[src/rtl/cpu_pkg.sv]
// Shared CPU definitions: instruction field layout, byte-field codes,
// fetch sequencer states and opcode constants.
package cpu_pkg;

    // Instruction word field positions
    localparam int MODE_HI   = 15;
    localparam int MODE_LO   = 14;
    localparam int BYTE_HI   = 13;
    localparam int BYTE_LO   = 12;
    localparam int OPC_HI    = 11;
    localparam int OPC_LO    = 8;
    localparam int OP1_HI    = 7;
    localparam int OP1_LO    = 5;
    localparam int OP2_HI    = 4;
    localparam int OP2_LO    = 2;
    localparam int OPTYPE_HI = 1;
    localparam int OPTYPE_LO = 0;

    // Byte-field codes: how many words the instruction occupies
    localparam logic [1:0] BYTE_ONE_WORD = 2'b01;
    localparam logic [1:0] BYTE_TWO_WORD = 2'b10;

    // Opcode constants shared with the decoder
    localparam logic [3:0] OPC_ADD = 4'h0;
    localparam logic [3:0] OPC_SUB = 4'h1;
    localparam logic [3:0] OPC_XOR = 4'h2;
    localparam logic [3:0] OPC_AND = 4'h3;
    localparam logic [3:0] OPC_MOV = 4'hB;
    localparam logic [3:0] OPC_MVI = 4'hC;
    localparam logic [3:0] OPC_LDA = 4'hD;

    typedef enum logic [1:0] {
        ST_IDLE    = 2'd0,
        ST_FETCH_A = 2'd1,
        ST_FETCH_B = 2'd2,
        ST_PRESENT = 2'd3
    } fetch_state_t;

    // Extract the byte (length) field of an instruction word
    function automatic logic [1:0] byte_field(input logic [15:0] word);
        return word[BYTE_HI:BYTE_LO];
    endfunction

endpackage

[src/rtl/ins_fetch_ctrl_pc_reg.sv]
// Program counter: 16-bit, wraps modulo 2^16, load beats increment.
module pc_reg #(
    parameter logic [15:0] RESET_PC = 16'h0000
) (
    input  logic        clk,
    input  logic        rst_n,
    input  logic        load,
    input  logic [15:0] load_addr,
    input  logic        inc,
    output logic [15:0] pc
);

    // PC update: redirect target has priority over sequential advance
    always_ff @(posedge clk or negedge rst_n) begin
        if (!rst_n)
            pc <= RESET_PC;
        else if (load)
            pc <= load_addr;
        else if (inc)
            pc <= pc + 16'd1;
    end

endmodule

[src/rtl/ins_fetch_ctrl.sv]
// Instruction fetch sequencer: drives ROM address from the PC, waits out the
// ROM latency, assembles one/two-word instructions and hands them to the
// decoder over valid/ready. Supports redirect and run/stop.
module ins_fetch_ctrl
    import cpu_pkg::*;
#(
    parameter int          ROM_LAT       = 2,
    parameter logic [15:0] RESET_PC      = 16'h0000,
    parameter logic [1:0]  TWO_WORD_CODE = BYTE_TWO_WORD
) (
    input  logic        clk,
    input  logic        rst_n,
    input  logic        enable,
    output logic [15:0] rom_addr,
    input  logic [15:0] rom_data,
    output logic        ins_valid,
    input  logic        ins_ready,
    output logic [15:0] ins_word,
    output logic [15:0] ins_imm,
    output logic        ins_two_word,
    output logic [15:0] ins_pc,
    input  logic        pc_load,
    input  logic [15:0] pc_load_addr,
    output logic        busy
);

    localparam logic [2:0] LAT_LAST = 3'(ROM_LAT - 1);

    fetch_state_t state, next_state;
    logic [2:0]   lat_cnt;
    logic [15:0]  pc;
    logic         lat_done;
    logic         is_two;
    logic         pc_ld;
    logic         pc_inc;
    logic         lat_clr;
    logic         cap_a;
    logic         cap_b;

    pc_reg #(.RESET_PC(RESET_PC)) u_pc (
        .clk       (clk),
        .rst_n     (rst_n),
        .load      (pc_ld),
        .load_addr (pc_load_addr),
        .inc       (pc_inc),
        .pc        (pc)
    );

    assign rom_addr  = pc;
    assign lat_done  = (lat_cnt == LAT_LAST);
    assign is_two    = (byte_field(rom_data) == TWO_WORD_CODE);
    assign ins_valid = (state == ST_PRESENT);
    assign busy      = (state != ST_IDLE);

    // State register
    always_ff @(posedge clk or negedge rst_n) begin
        if (!rst_n)
            state <= ST_IDLE;
        else
            state <= next_state;
    end

    // Next-state and control strobes; redirect outranks capture and handoff
    always_comb begin
        next_state = state;
        pc_ld      = 1'b0;
        pc_inc     = 1'b0;
        lat_clr    = 1'b0;
        cap_a      = 1'b0;
        cap_b      = 1'b0;
        case (state)
            ST_IDLE: begin
                if (pc_load) begin
                    pc_ld = 1'b1;
                end else if (enable) begin
                    next_state = ST_FETCH_A;
                    lat_clr    = 1'b1;
                end
            end
            ST_FETCH_A: begin
                if (pc_load) begin
                    pc_ld      = 1'b1;
                    lat_clr    = 1'b1;
                    next_state = ST_FETCH_A;
                end else if (lat_done) begin
                    cap_a      = 1'b1;
                    pc_inc     = 1'b1;
                    lat_clr    = 1'b1;
                    next_state = is_two ? ST_FETCH_B : ST_PRESENT;
                end
            end
            ST_FETCH_B: begin
                if (pc_load) begin
                    pc_ld      = 1'b1;
                    lat_clr    = 1'b1;
                    next_state = ST_FETCH_A;
                end else if (lat_done) begin
                    cap_b      = 1'b1;
                    pc_inc     = 1'b1;
                    lat_clr    = 1'b1;
                    next_state = ST_PRESENT;
                end
            end
            ST_PRESENT: begin
                // A simultaneous handshake is consumed; redirect then wins
                if (pc_load) begin
                    pc_ld      = 1'b1;
                    lat_clr    = 1'b1;
                    next_state = ST_FETCH_A;
                end else if (ins_ready) begin
                    lat_clr    = 1'b1;
                    next_state = enable ? ST_FETCH_A : ST_IDLE;
                end
            end
            default: next_state = ST_IDLE;
        endcase
    end

    // ROM latency counter, runs only while a word is in flight
    always_ff @(posedge clk or negedge rst_n) begin
        if (!rst_n)
            lat_cnt <= 3'd0;
        else if (lat_clr)
            lat_cnt <= 3'd0;
        else if (state == ST_FETCH_A || state == ST_FETCH_B)
            lat_cnt <= lat_cnt + 3'd1;
    end

    // Instruction holding registers, stable through PRESENT
    always_ff @(posedge clk or negedge rst_n) begin
        if (!rst_n) begin
            ins_word     <= 16'h0000;
            ins_imm      <= 16'h0000;
            ins_two_word <= 1'b0;
            ins_pc       <= 16'h0000;
        end else if (cap_a) begin
            ins_word <= rom_data;
            ins_pc   <= pc;
            if (!is_two) begin
                ins_imm      <= 16'h0000;
                ins_two_word <= 1'b0;
            end
        end else if (cap_b) begin
            ins_imm      <= rom_data;
            ins_two_word <= 1'b1;
        end
    end

endmodule

[config.mk]
export PLATFORM = asap7
export DESIGN_NAME = ins_fetch_ctrl
export DESIGN_NICKNAME = d
export VERILOG_FILES = /design/src/rtl/cpu_pkg.sv /design/src/rtl/ins_fetch_ctrl_pc_reg.sv /design/src/rtl/ins_fetch_ctrl.sv
export SDC_FILE = /design/constraint.sdc
export NUM_CORES = 1
export LEC_CHECK = 0
export BUFFER_PORTS_ARGS = -buffer_cell BUFx2_ASAP7_75t_R
export CAP_MARGIN = 20
export CELL_PAD_IN_SITES_DETAIL_PLACEMENT = 1
export CELL_PAD_IN_SITES_GLOBAL_PLACEMENT = 2
export CORE_UTILIZATION = 35
export CORNER = TC
export DETAILED_ROUTE_END_ITERATION = 10
export GPL_ROUTABILITY_DRIVEN = 0
export PLACE_DENSITY_LB_ADDON = 0.1
export RECOVER_POWER = 50
export SLEW_MARGIN = 10
export SYNTH_ARGS = -nofsm -noshare
export SYNTH_HDL_FRONTEND = slang
export SYNTH_SLANG_ARGS = --single-unit
[constraint.sdc]
# times in ps, capacitances in fF
create_clock -name clk -period 310 [get_ports clk]
set_input_delay 31 -clock clk [delete_from_list [all_inputs] [get_ports clk]]
set_output_delay 31 -clock clk [all_outputs]
set_load 10 [all_outputs]
== Word-level counts from Yosys, hierarchy flattened ==
Cells that the tools add are included.
Word-level totals
  flip-flop bits (word level): 70
  bits of input ports: 37
  output and inout port bits: 67
  word-level logic and storage cells: 64
Cells by class
  add/sub/neg operators: 2
  equality and inequality tests: 11
  mux-type cells: 34
  reduce and logical (&&, ||, !) cells: 10
Operator list (number)
  $mux 16: 5
  $mux 1: 17
  $add 16x1->16 const B: 1
  $mux 2: 8
  $pmux 2 s4: 1
  $reduce_bool 2->1: 4
  $eq 2x2->1 const B: 3
  $mux 3: 2
  $ne 2x2->1 const B: 3
  $ne 3x3->1 const B: 2
  $reduce_and 5->1: 1
  $reduce_or 4->1: 1
  $add 3x1->3 const B: 1
  $eq 3x1->1 const B: 1
  $ne 3x1->1 const B: 1
  $pmux 1 s3: 1
  $eq 2x1->1 const B: 1
  $logic_not 2->1: 1
  $reduce_and 2->1: 1
  $reduce_or 2->1: 1
  $logic_or 1x1->1: 1

== Logic depth before layout (Yosys ltp) ==
Gate-level depths: netlist (run 1).
  word-level depth: 6
  depth in mapped cells: 7
  mapped depth without buffers: 5

== Modules after synthesis ==
From an unflattened synthesis (run 1), not the netlist that was laid out.
Unflattened totals
  cell total of the unflattened synthesis: 377
  area, all modules: 52.575 um^2
Modules (own cells, without submodules)
  ins_fetch_ctrl: instances 1, cells each 266, area each 37.777 um^2, sequential area each 20.470 um^2
  pc_reg: instances 1, cells each 111, area each 14.799 um^2, sequential area each 6.065 um^2

== Worst setup path after synthesis (run 1) ==
Ideal clock, no wire load.
  kind: register to register
  start: register u_pc.pc[2]
  end: register u_pc.pc[8]
  setup time: 8.4 ps
  arrival time: 289.4 ps
  data required time: 301.6 ps
  path slack: 12.2 ps
  cell stages (with the launch flop): 7
  buffers on the path: 1
  clock period less this slack: 297.8 ps
  cells stage by stage: DFFASRHQNx1 OR4x1 OR4x1 BUFx6f OR5x1 XNOR2x1 AO21x2
On the way
  cells in the longest elaborated chain, start to end: 3
Ends and longest elaborated chain
  start, declared: RTL line ins_fetch_ctrl_pc_reg.sv:10  | output logic [15:0] pc
  start signal, assigned: RTL line ins_fetch_ctrl_pc_reg.sv:18  | pc <= load_addr;
  start signal, assigned: RTL line ins_fetch_ctrl_pc_reg.sv:20  | pc <= pc + 16'd1;
  $add 16x1->16: RTL line ins_fetch_ctrl_pc_reg.sv:20
  $mux 16: RTL line ins_fetch_ctrl_pc_reg.sv:19  | else if (inc)
  $mux 16: RTL line ins_fetch_ctrl_pc_reg.sv:17  | else if (load)
Every way passes these cells. The select of a mux whose other input is x is not followed.
A chain may end at the register's enable or synchronous reset.

== Worst setup path in the final report (run 1) ==
  start: register state[0]
  end: register u_pc.pc[15]
On the way
  cells in the longest elaborated chain, start to end: 4
  elaborated cells on any way between the ends: 5
  classes of those cells: eq/ne: 2; mux: 1; reduce/logical: 2
Ends and longest elaborated chain
  start, declared: RTL line ins_fetch_ctrl.sv:29  | fetch_state_t state, next_state;
  start signal, assigned: RTL line ins_fetch_ctrl.sv:60  | state <= next_state;
  $eq 2x1->1 / $eq 2x2->1 (equally long branches): RTL line ins_fetch_ctrl.sv:71  | case (state)
  $reduce_or 2->1 (no line) *
  $mux 1 *
  $reduce_bool 2->1 (no line) *
Mark *: on every way between the ends. The rest lies on a longest branch, timed or not.

==> flow_summary.yaml, run 1 <==
setup_path:
  start_kind: "flop"
  crit_start: "state[0]"
  slowest_delay_ps: 69
  worst-path-stages: 6
  crit_family: "simple AND/OR/NAND/NOR gates"
  path_class: "flop to flop"
  critPathArrivalTime_ps: 338
  rrSetupSlack_ps: 19
  r2r_cells: 6
  r2r_start: "state[0]"
  crit_end: "u_pc.pc[15]"
  cp_slowest_cell: "DFFASRHQNx1"
  r2r-end: "u_pc.pc[15]"
  cp-end-kind: "flop"
  cp_data_required_time_ps: 357
  path_cells: "XNOR2x1, OR3x1, BUFx3, OR4x1, XNOR2x1, AO21x1"
  path_buf_inv: 1
  path_max_fanout: 8
  worst_path_most_repeated_cell: "XNOR2x1"
timing:
  finalClockSkew_ps: 3.550
  slew_headroom_pct: 31.52
  max_freq_mhz: 3432
  hold_viol_final: 0
  final-setup-viol-count: 0
  rsz0062_at_grt: "false"
  finalCritPeriodShare_pct: 94.00
  fin_ws_ps: 18.60
  post-route-min-period_ps: 291.4
  worst_slew_pin_slew_ps: 219.1
  finalMaxSlewViolations: 0
  setup_tns_ps: 0
layout:
  finalNonFillerCells: 671
  final_util_pct: 48.07
  n_antenna_cell: 0
  fin_nets: 616
  area_growth_pct: 35.22
  drive_above_1_share_pct: 41.34
floorplan:
  ios: 104
  die_h_microns: 14.03
  core_area_sq_um: 142.4
  rows: 44
  start_util_pct: 35.54
  die_area_sq_um: 196.7
  die_x_microns: 14.03
clock_network:
  clkTransAtPathRegs_ps: 25
  cts_setup_buffers: 0
  cts_hold_buf: 35
  h-tree-depth: 3
  cts_tree: "done"
  insertion_delay_ps: 64
  cts_buffer_depth: 2
  numCtsBuffers: 9
  clock-sinks: 70
  cts_resized: 0
  clockRootBuffer: "BUFx4"
placed_design:
  io_buffers: 103
  dp_hpwl_microns: 868.2
  dpl.cell_count: 617
  place_ws_ps: 21.39
route:
  firstDrtPassIters: 4
  drc_errors: 0
  drtAntennaViolNets: 0
  m3_length_microns: 566
  drt_iter0_drc: 97
  vias: 3860
  wl_m4_microns: 79
  vias_per_cell: 5.753
  post_drt_wl_per_cell_microns: 1.791
  top_layer_used: "M5"
  wl_m2_microns: 482
  wl_microns: 1202
global_route:
  grt_pass1_vias: 3851
  grt_pass1_wl_microns: 1899
  grt.total_usage_pct: 7.796
  grt_max_degree: 47
  gr-total-overflow: 0
pwr:
  peakVddDrop_mv: 3.449
  power_density_nw_per_um2: 21750
  power.leakage_nw: 47.57
  total_power_mw: 1.489
logic_synthesis:
  syn-instance-count: 355
  yosysSeqAreaShare_pct: 52.42
  synth_area_sq_um: 50.62
  async_flop_share_pct: 100.0
  yosysWarningCount: 1
  synthFlopType: "DFFASRHQNx1"
  ys_ff_latch: 70
  ys_types: 25
  syn_area_per_cell_sq_um: 0.1426
worst_hold_path:
  whs_path_depth: 4
  min_path_type: "input port to flop"
  hp-start: "rom_data[5]"
run:
  maxCapViolations: 0
run_status:
  status: "finished clean"
==> worst reg2reg max path, delay by kind of cell (launching register included) <==
family	cells	stage delay, ps
AND/OR/NAND/NOR	2	96
flip-flops	1	69
XOR/XNOR	2	53
buffers and inverters	1	36
AO/OA/AOI/OAI	1	21
==> logic make-up after synthesis <==
logic type | share of synthesized area (%)
compound gates | 14.43
simple gates | 18.61
other cells | 0.08641
xor+xnor | 4.608
flops | 52.42
buf+inv | 9.850
==> power breakdown <==
group	switching [mW]	internal, mW
registers	0.0380	0.391
clock network	0.100	0.0854
logic	0.599	0.276
==> cells in the final DEF (no fill, tap or decap), types with 2 or more instances in the layout <==
cell type / count
TIEHIx1: 70
AND3x1: 20
OA21x2: 18
DFFASRHQNx1: 70
INVx1: 70
OR5x1: 3
BUFx10: 2
BUFx2: 143
INVx3: 2
AO21x1: 48
OA211x2: 2
NOR2x1: 3
BUFx6f: 4
AND2x2: 32
OAI21x1: 7
NOR3x1: 2
BUFx3: 17
OR3x1: 9
XNOR2x1: 6
NAND2x1: 22
XNOR2x2: 7
BUFx4: 9
OR4x1: 9
AND4x1: 2
==> metrics by stage <==
step / cell area [sq um] / hold slack, ps
3_5_place_dp: 64.06 / 52.46
4_1_cts: 68.29 / 0.5032
6_report: 68.45 / 12.35
5_1_grt: 68.45 / 8.189
3_3_place_gp: 64.06 / 52.61
2_1_floorplan: 53.64 / 9.837
==> cell usage after synthesis (3+ instances only) <==
master | count | area [sq um]
AND2x2 | 32 | 2.799
AND3x1 | 20 | 1.750
NOR2x1 | 3 | 0.2624
XNOR2x2 | 7 | 1.123
BUFx6f | 6 | 0.8748
INVx1 | 70 | 3.062
AO21x1 | 48 | 4.199
OAI21x1 | 7 | 0.8165
NAND2x1 | 22 | 1.925
OR3x1 | 9 | 0.7873
BUFx2 | 12 | 0.8748
OR4x1 | 9 | 0.9185
OA21x2 | 18 | 1.837
XNOR2x1 | 6 | 1.050
OR5x1 | 3 | 0.3499
DFFASRHQNx1 | 70 | 26.54
==> worst min path at each step <==
| stage | to | slack (ps) |
|---|---|---|
| final | ins_imm[5] | 12 |
| after global routing | ins_imm[6] | 8 |
| after CTS | u_pc.pc[3] | 0.5 |
| after detailed placement | ins_word[14] | 52 |
| after global placement | ins_word[10] | 53 |
| after floorplan | ins_imm[0] | 10 |
==> layer usage <==
metal / up-vias / track usage [%]
M1: 1488 / -
M2: 2122 / 17.04
M3: 171 / 14.88
M4: 79 / 2.501
M5: 0 / 3.969
M6: 0 / 0
M7: - / 0
==> area by class of cell <==
type | instances | area [sq um]
Timing Repair Buffer | 164 | 12.50
Sequential cell | 70 | 26.54
Clock inverter | 4 | 0.3499
Tie cell | 70 | 3.062
Tap cell | 88 | 2.566
Multi-Input combinational cell | 194 | 19.06
Inverter | 70 | 3.062
Clock buffer | 11 | 1.327
Fill cell | 1042 | 73.96
Note: power is estimated with default switching activity, not from simulation.
==> run 2: changes to the inputs <==
--- a/config.mk
+++ b/config.mk
@@ -5,15 +5,17 @@
 export SDC_FILE = /design/constraint.sdc
 export NUM_CORES = 1
 export LEC_CHECK = 0
+export ABC_AREA = 0
 export BUFFER_PORTS_ARGS = -buffer_cell BUFx2_ASAP7_75t_R
 export CAP_MARGIN = 20
 export CELL_PAD_IN_SITES_DETAIL_PLACEMENT = 1
 export CELL_PAD_IN_SITES_GLOBAL_PLACEMENT = 2
+export CORE_MARGIN = 1.5
 export CORE_UTILIZATION = 35
 export CORNER = TC
 export DETAILED_ROUTE_END_ITERATION = 10
 export GPL_ROUTABILITY_DRIVEN = 0
-export PLACE_DENSITY_LB_ADDON = 0.1
+export PLACE_DENSITY = 0.85
 export RECOVER_POWER = 50
 export SLEW_MARGIN = 10
 export SYNTH_ARGS = -nofsm -noshare
==> run 2 against run 1 <==
Against the previous run: cell count down 0.60%; final area down 0.40%; register-to-register slack better by 3 ps; clock skew about the same; maximum frequency up 0.89%; wire length up 6.5%; flip-flop and latch count unchanged; critical endpoint is now ins_two_word; largest cell class unchanged; sequential power about the same; first-iteration DRC count down 26%; clock power up 6%.
==> flow_summary.yaml, run 2 (synthesis results as in run 1) <==
global_route:
  grt_pass1_wl_microns: 1978
  gr-total-overflow: 0
  grtUsagem4_pct: 2.010
  grt_util_m2_pct: 14.32
  grt_max_degree: 55
  grt_busiest_layer: "M2"
  use_m3_pct: 14.08
  grt.total_usage_pct: 6.916
  grt_pass1_vias: 3818
layout:
  final_util_pct: 47.87
  area_growth_pct: 34.68
  fin_nets: 611
  drive_above_1_share_pct: 40.93
  n_antenna_cell: 0
  final_cell_mix: "BUFx2 (138), INVx1 (70), DFFASRHQNx1 (70), TIEHIx1 (70), AO21x1 (48)"
  num-fill-cells: 976
  final_common_cell: "BUFx2"
setup_path:
  critPathArrivalTime_ps: 334
  start_kind: "flop"
  cp_data_required_time_ps: 355
  cp_slowest_cell: "DFFASRHQNx1"
  cp-end-kind: "flop"
  path_buf_inv: 2
  worst_path_most_repeated_cell: "BUFx3"
  path_class: "flop to flop"
  slowest_delay_ps: 69
  path_cells: "BUFx3, NOR2x1, AND4x1, NOR3x1, BUFx3, NAND2x1, OA21x2"
  crit_family: "simple AND/OR/NAND/NOR gates"
  path_max_fanout: 18
clock_network:
  cts_resized: 0
  clockRootBuffer: "BUFx4"
  cts_tree: "done"
  numCtsBuffers: 9
  insertion_delay_ps: 62
  clock-sinks: 70
  h-tree-depth: 3
  cts_buffer_depth: 2
  clkTransAtPathRegs_ps: 23
pwr:
  power_density_nw_per_um2: 22100
  p_sw_mw: 0.7358
  p_clk_share_pct: 13.0
  swShare_pct: 48.83
  peakVddDrop_mv: 4.335
  p_int_mw: 0.7711
  pwr-share-seq_pct: 28.3
  pwr-share-comb_pct: 58.7
  total_power_mw: 1.507
  power.leakage_nw: 47.30
timing:
  slew_headroom_pct: 23.54
  rsz0062_at_grt: "false"
  finalMaxSlewViolations: 0
  worst_slew_pin_slew_ps: 244.7
  finalClockSkew_ps: 3.559
  post-route-min-period_ps: 288.8
  setup_tns_ps: 0
  finalCritPeriodShare_pct: 93.17
  max_freq_mhz: 3462
  final-setup-viol-count: 0
  hold_viol_final: 0
placed_design:
  io_buffers: 103
  dp_hpwl_microns: 940.1
route:
  post_drt_wl_per_cell_microns: 1.919
  firstDrtPassIters: 2
  wl_microns: 1280
  vias_per_cell: 5.871
  drtAntennaViolNets: 0
  vias: 3916
  drc_errors: 0
  drt_iter0_drc: 72
run_status:
  status: "finished clean"
worst_hold_path:
  min_path_type: "input port to flop"
floorplan:
  rows: 44
  die_h_microns: 15.03
  die_x_microns: 15.03
  ios: 104
  die_area_sq_um: 225.8
  start_util_pct: 35.54
  core_area_sq_um: 142.4
run:
  maxCapViolations: 0
[run 2: tightest hold or removal path, cell delays in order]
cell    delay [ps]
BUFx2           15
AND2x2          19
AO21x1          18
[run 2: through the flow]
| step | worst slack, ps | cells | cell area [sq um] | hold slack (ps) |
|---|---|---|---|---|
| after floorplan | 12.23 | 424 | 53.64 | 9.837 |
| after global placement | 31.58 | 619 | 64.06 | 42.92 |
| after detailed placement | 24.62 | 619 | 64.06 | 43.38 |
| after CTS | 21.43 | 659 | 67.68 | 0.09902 |
| after global routing | 12.34 | 667 | 68.18 | 0.1634 |
| final | 21.18 | 667 | 68.18 | 4.499 |
[run 2: worst paths after layout]
kind / from / to / slack (ps) / depth (start not counted)
worst max-delay path: state[0] / ins_two_word / 21 / 7
min in group asynchronous: rst_n / ins_word[9] / 21 / 4
max in group asynchronous: rst_n / ins_imm[11] / 192 / 4
worst min-delay path: pc_load_addr[10] / u_pc.pc[10] / 4 / 3
worst max register to register: state[0] / ins_two_word / 21 / 7
worst min register to register: ins_word[3] / ins_word[3] / 69 / 2
[run 2: layer usage]
metal | wire [microns] | share of wire [%]
M7 | 0 | 0
M6 | 0 | 0
M5 | 80 | 6.3
M4 | 88 | 6.9
M3 | 640 | 50
M2 | 470 | 37
[run 2: power groups by stage]
stage | combinational (mW) | clock (mW) | sequential (mW)
2_1_floorplan | 0.705 | 0 | 0.433
3_3_place_gp | 0.877 | 0 | 0.432
3_5_place_dp | 0.881 | 0 | 0.435
4_1_cts | 0.889 | 0.201 | 0.427
5_1_grt | 0.917 | 0.208 | 0.431
6_report | 0.884 | 0.197 | 0.426
[run 2: final cells by class]
class / count / area (sq um) / area share [%]
Clock buffer: 14 / 1.720 / 2.524
Clock inverter: 2 / 0.1458 / 0.2139
Inverter: 70 / 3.062 / 4.491
Multi-Input combinational cell: 194 / 19.06 / 27.95
Sequential cell: 70 / 26.54 / 38.92
Tap cell: 88 / 2.566 / 3.764
Tie cell: 70 / 3.062 / 4.491
Timing Repair Buffer: 159 / 12.03 / 17.64
[run 2: timing repair]
item / in CTS / in global routing
hold endpoints to repair: 38 / 12
hold buffers: 24 / 8
setup buffers: 0 / 0
==> run 3: changes to the inputs <==
--- a/config.mk
+++ b/config.mk
@@ -5,7 +5,7 @@
 export SDC_FILE = /design/constraint.sdc
 export NUM_CORES = 1
 export LEC_CHECK = 0
-export ABC_AREA = 0
+export ABC_AREA = 1
 export BUFFER_PORTS_ARGS = -buffer_cell BUFx2_ASAP7_75t_R
 export CAP_MARGIN = 20
 export CELL_PAD_IN_SITES_DETAIL_PLACEMENT = 1
@@ -15,7 +15,7 @@
 export CORNER = TC
 export DETAILED_ROUTE_END_ITERATION = 10
 export GPL_ROUTABILITY_DRIVEN = 0
-export PLACE_DENSITY = 0.85
+export PLACE_DENSITY = 0.84
 export RECOVER_POWER = 50
 export SLEW_MARGIN = 10
 export SYNTH_ARGS = -nofsm -noshare
==> constraint.sdc (replaced) <==
# times in ps, capacitances in fF
create_clock -name clk -period 270 [get_ports clk]
set_input_delay 27 -clock clk [delete_from_list [all_inputs] [get_ports clk]]
set_output_delay 27 -clock clk [all_outputs]
set_load 10 [all_outputs]
==> run 3 against run 2 <==
Against the previous run: clock skew grew 0.81 ps; final area increased by 10%; worst setup slack worse by 11 ps; first-iteration DRC count down 14%; flip-flop and latch count unchanged; largest power group unchanged; highest routed layer unchanged.
==> flow_summary.yaml, run 3 <==
run_status:
  status: "finished clean"
worst_hold_path:
  hp-start: "rom_data[4]"
  min_path_type: "input port to flop"
floorplan:
  ios: 104
  die_area_sq_um: 244.6
  die_h_microns: 15.64
  core_area_sq_um: 156.3
  die_x_microns: 15.64
  rows: 46
  start_util_pct: 35.79
timing:
  final-setup-viol-count: 0
  finalCritPeriodShare_pct: 96.16
  rsz0062_at_grt: "false"
  hold_viol_final: 0
  finalClockSkew_ps: 4.371
  post-route-min-period_ps: 259.6
  finalMaxSlewViolations: 0
  setup_tns_ps: 0
  slew_headroom_pct: 1.377
  max_freq_mhz: 3852
  worst_slew_pin_slew_ps: 315.6
setup_path:
  r2r_start: "state[0]"
  path_class: "flop to primary output"
  cp_data_required_time_ps: 243
  crit_start: "u_pc.pc[6]"
  path_max_fanout: 5
  start_kind: "flop"
  critPathArrivalTime_ps: 233
  cp-end-kind: "primary output"
route:
  vias: 4332
  vias_per_cell: 5.830
  drc_errors: 0
  firstDrtPassIters: 4
  drt_iter0_drc: 62
  wl_microns: 1389
  drtAntennaViolNets: 0
  post_drt_wl_per_cell_microns: 1.869
layout:
  final_util_pct: 48.08
  area_growth_pct: 34.33
  fin_nets: 684
  final_cell_mix: "BUFx2 (157), INVx1 (90), DFFASRHQNx1 (70), TIEHIx1 (70)"
  n_antenna_cell: 0
  final_common_cell: "BUFx2"
  multi_input_area_sq_um: 23.65
  num-fill-cells: 1124
  regArea_sq_um: 26.54
  drive_above_1_share_pct: 33.49
logic_synthesis:
  synth_top_area_share_pct: 47.45
  ys_ff_latch: 70
  synth.largest_area_cell: "DFFASRHQNx1"
  ys_types: 25
  synth.top_cells.by_count: "INVx1 (90), DFFASRHQNx1 (70), NOR2x1 (57), OAI21x1 (57), AO21x1 (36)"
  yosysWarningCount: 1
  syn-instance-count: 409
  async_flop_share_pct: 100.0
  synth.area.top_cells: "DFFASRHQNx1 (47%), OAI21x1 (12%), NOR2x1 (8.9%)"
  syn_area_per_cell_sq_um: 0.1367
  yosysMostFrequentCell: "INVx1"
  yosysSeqAreaShare_pct: 47.45
  synth_area_sq_um: 55.93
  synthFlopType: "DFFASRHQNx1"
global_route:
  gr-total-overflow: 0
  grt.total_usage_pct: 7.100
  grt_pass1_vias: 4331
  grt_pass1_wl_microns: 2204
  grt_max_degree: 71
pwr:
  power.leakage_nw: 50.56
  peakVddDrop_mv: 5.200
  power_density_nw_per_um2: 26210
clock_network:
  h-tree-depth: 3
  cts_buffer_depth: 2
  clock-sinks: 70
  cts_tree: "done"
  clockRootBuffer: "BUFx4"
  cts_setup_buffers: 0
  insertion_delay_ps: 64
  clkTransAtPathRegs_ps: 22
  numCtsBuffers: 9
run:
  maxCapViolations: 0
placed_design:
  io_buffers: 103
  dp_hpwl_microns: 1021
==> run 3: cell types whose count changed after synthesis, moves of 9 or more <==
cell,before,now
OAI21x1,7,57
OA21x2,18,2
INVx1,70,90
NOR2x1,3,57
AND3x1,20,3
OR3x1,9,0
AO21x1,48,36
AOI22x1,0,9
AND2x2,32,10
==> run 3: path summary, 6_finish.rpt <==
path | endpoint | slack, ps | cells after the start
max | rom_addr[6] | 10 | 2
min | ins_imm[4] | 3 | 4
max reg2reg | ins_two_word | 16 | 6
min reg2reg | ins_imm[8] | 66 | 3
max in group asynchronous | u_pc.pc[9] | 150 | 3
min in group asynchronous | ins_word[10] | 57 | 3
==> run 3: per-layer routing <==
layer	track usage, %	wire (microns)
M2	15.06	538
M3	14.56	674
M4	2.229	100
M5	2.739	75
M6	0	0
M7	0	0
==> run 3: area by class of cell <==
| cell class | instances | share of cell area [%] |
|---|---|---|
| clock buffer | 13 | 2.096 |
| clock inverter | 2 | 0.2135 |
| inverter | 91 | 5.356 |
| multi-input combinational | 228 | 31.48 |
| sequential | 70 | 35.32 |
| tap | 92 | 3.571 |
| tie | 70 | 4.075 |
| timing repair buffer | 177 | 17.89 |
==> run 3: critical path, cell delays in order (launching register included) <==
cell         delay, ps
DFFASRHQNx1         85
INVx1               35
BUFx2               46
==> run 3: cell families (layout without fill, tap and decap cells) <==
logic type,after synthesis,count (layout),share of synthesized area [%]
other cells,1,70,0.07821
flops,70,70,47.45
buf+inv,110,283,10.19
xor+xnor,9,9,2.581
simple gates,108,108,18.01
compound gates,111,111,21.69
==> run 3: per-stage QoR <==
stage | total power, mW | hold slack [ps] | setup slack (ps) | cells | instance area [sq um]
after floorplan | 1.504 | 5.837 | 3.509 | 478 | 58.95
after global placement | 1.742 | 51.65 | 19.74 | 676 | 69.66
final | 1.969 | 3.300 | 10.37 | 743 | 75.13
after detailed placement | 1.754 | 51.69 | 11.12 | 676 | 69.66
after CTS | 1.984 | 0.06333 | 8.610 | 741 | 75.04
after global routing | 2.042 | 0.2920 | 0.6769 | 743 | 75.13
==> run 3: what timing repair did <==
item / CTS / global route
endpoints found under the setup margin: 0 / 11
hold endpoints to repair: 101 / 2
resized for setup: 0 / 1
hold buffers: 50 / 2
==> run 3: where the power goes <==
part           total (mW)  switching, mW  internal, mW
sequential          0.532         0.0621         0.470
combinational        1.22          0.881         0.337
clock               0.219          0.109         0.110
total                1.97           1.05         0.917
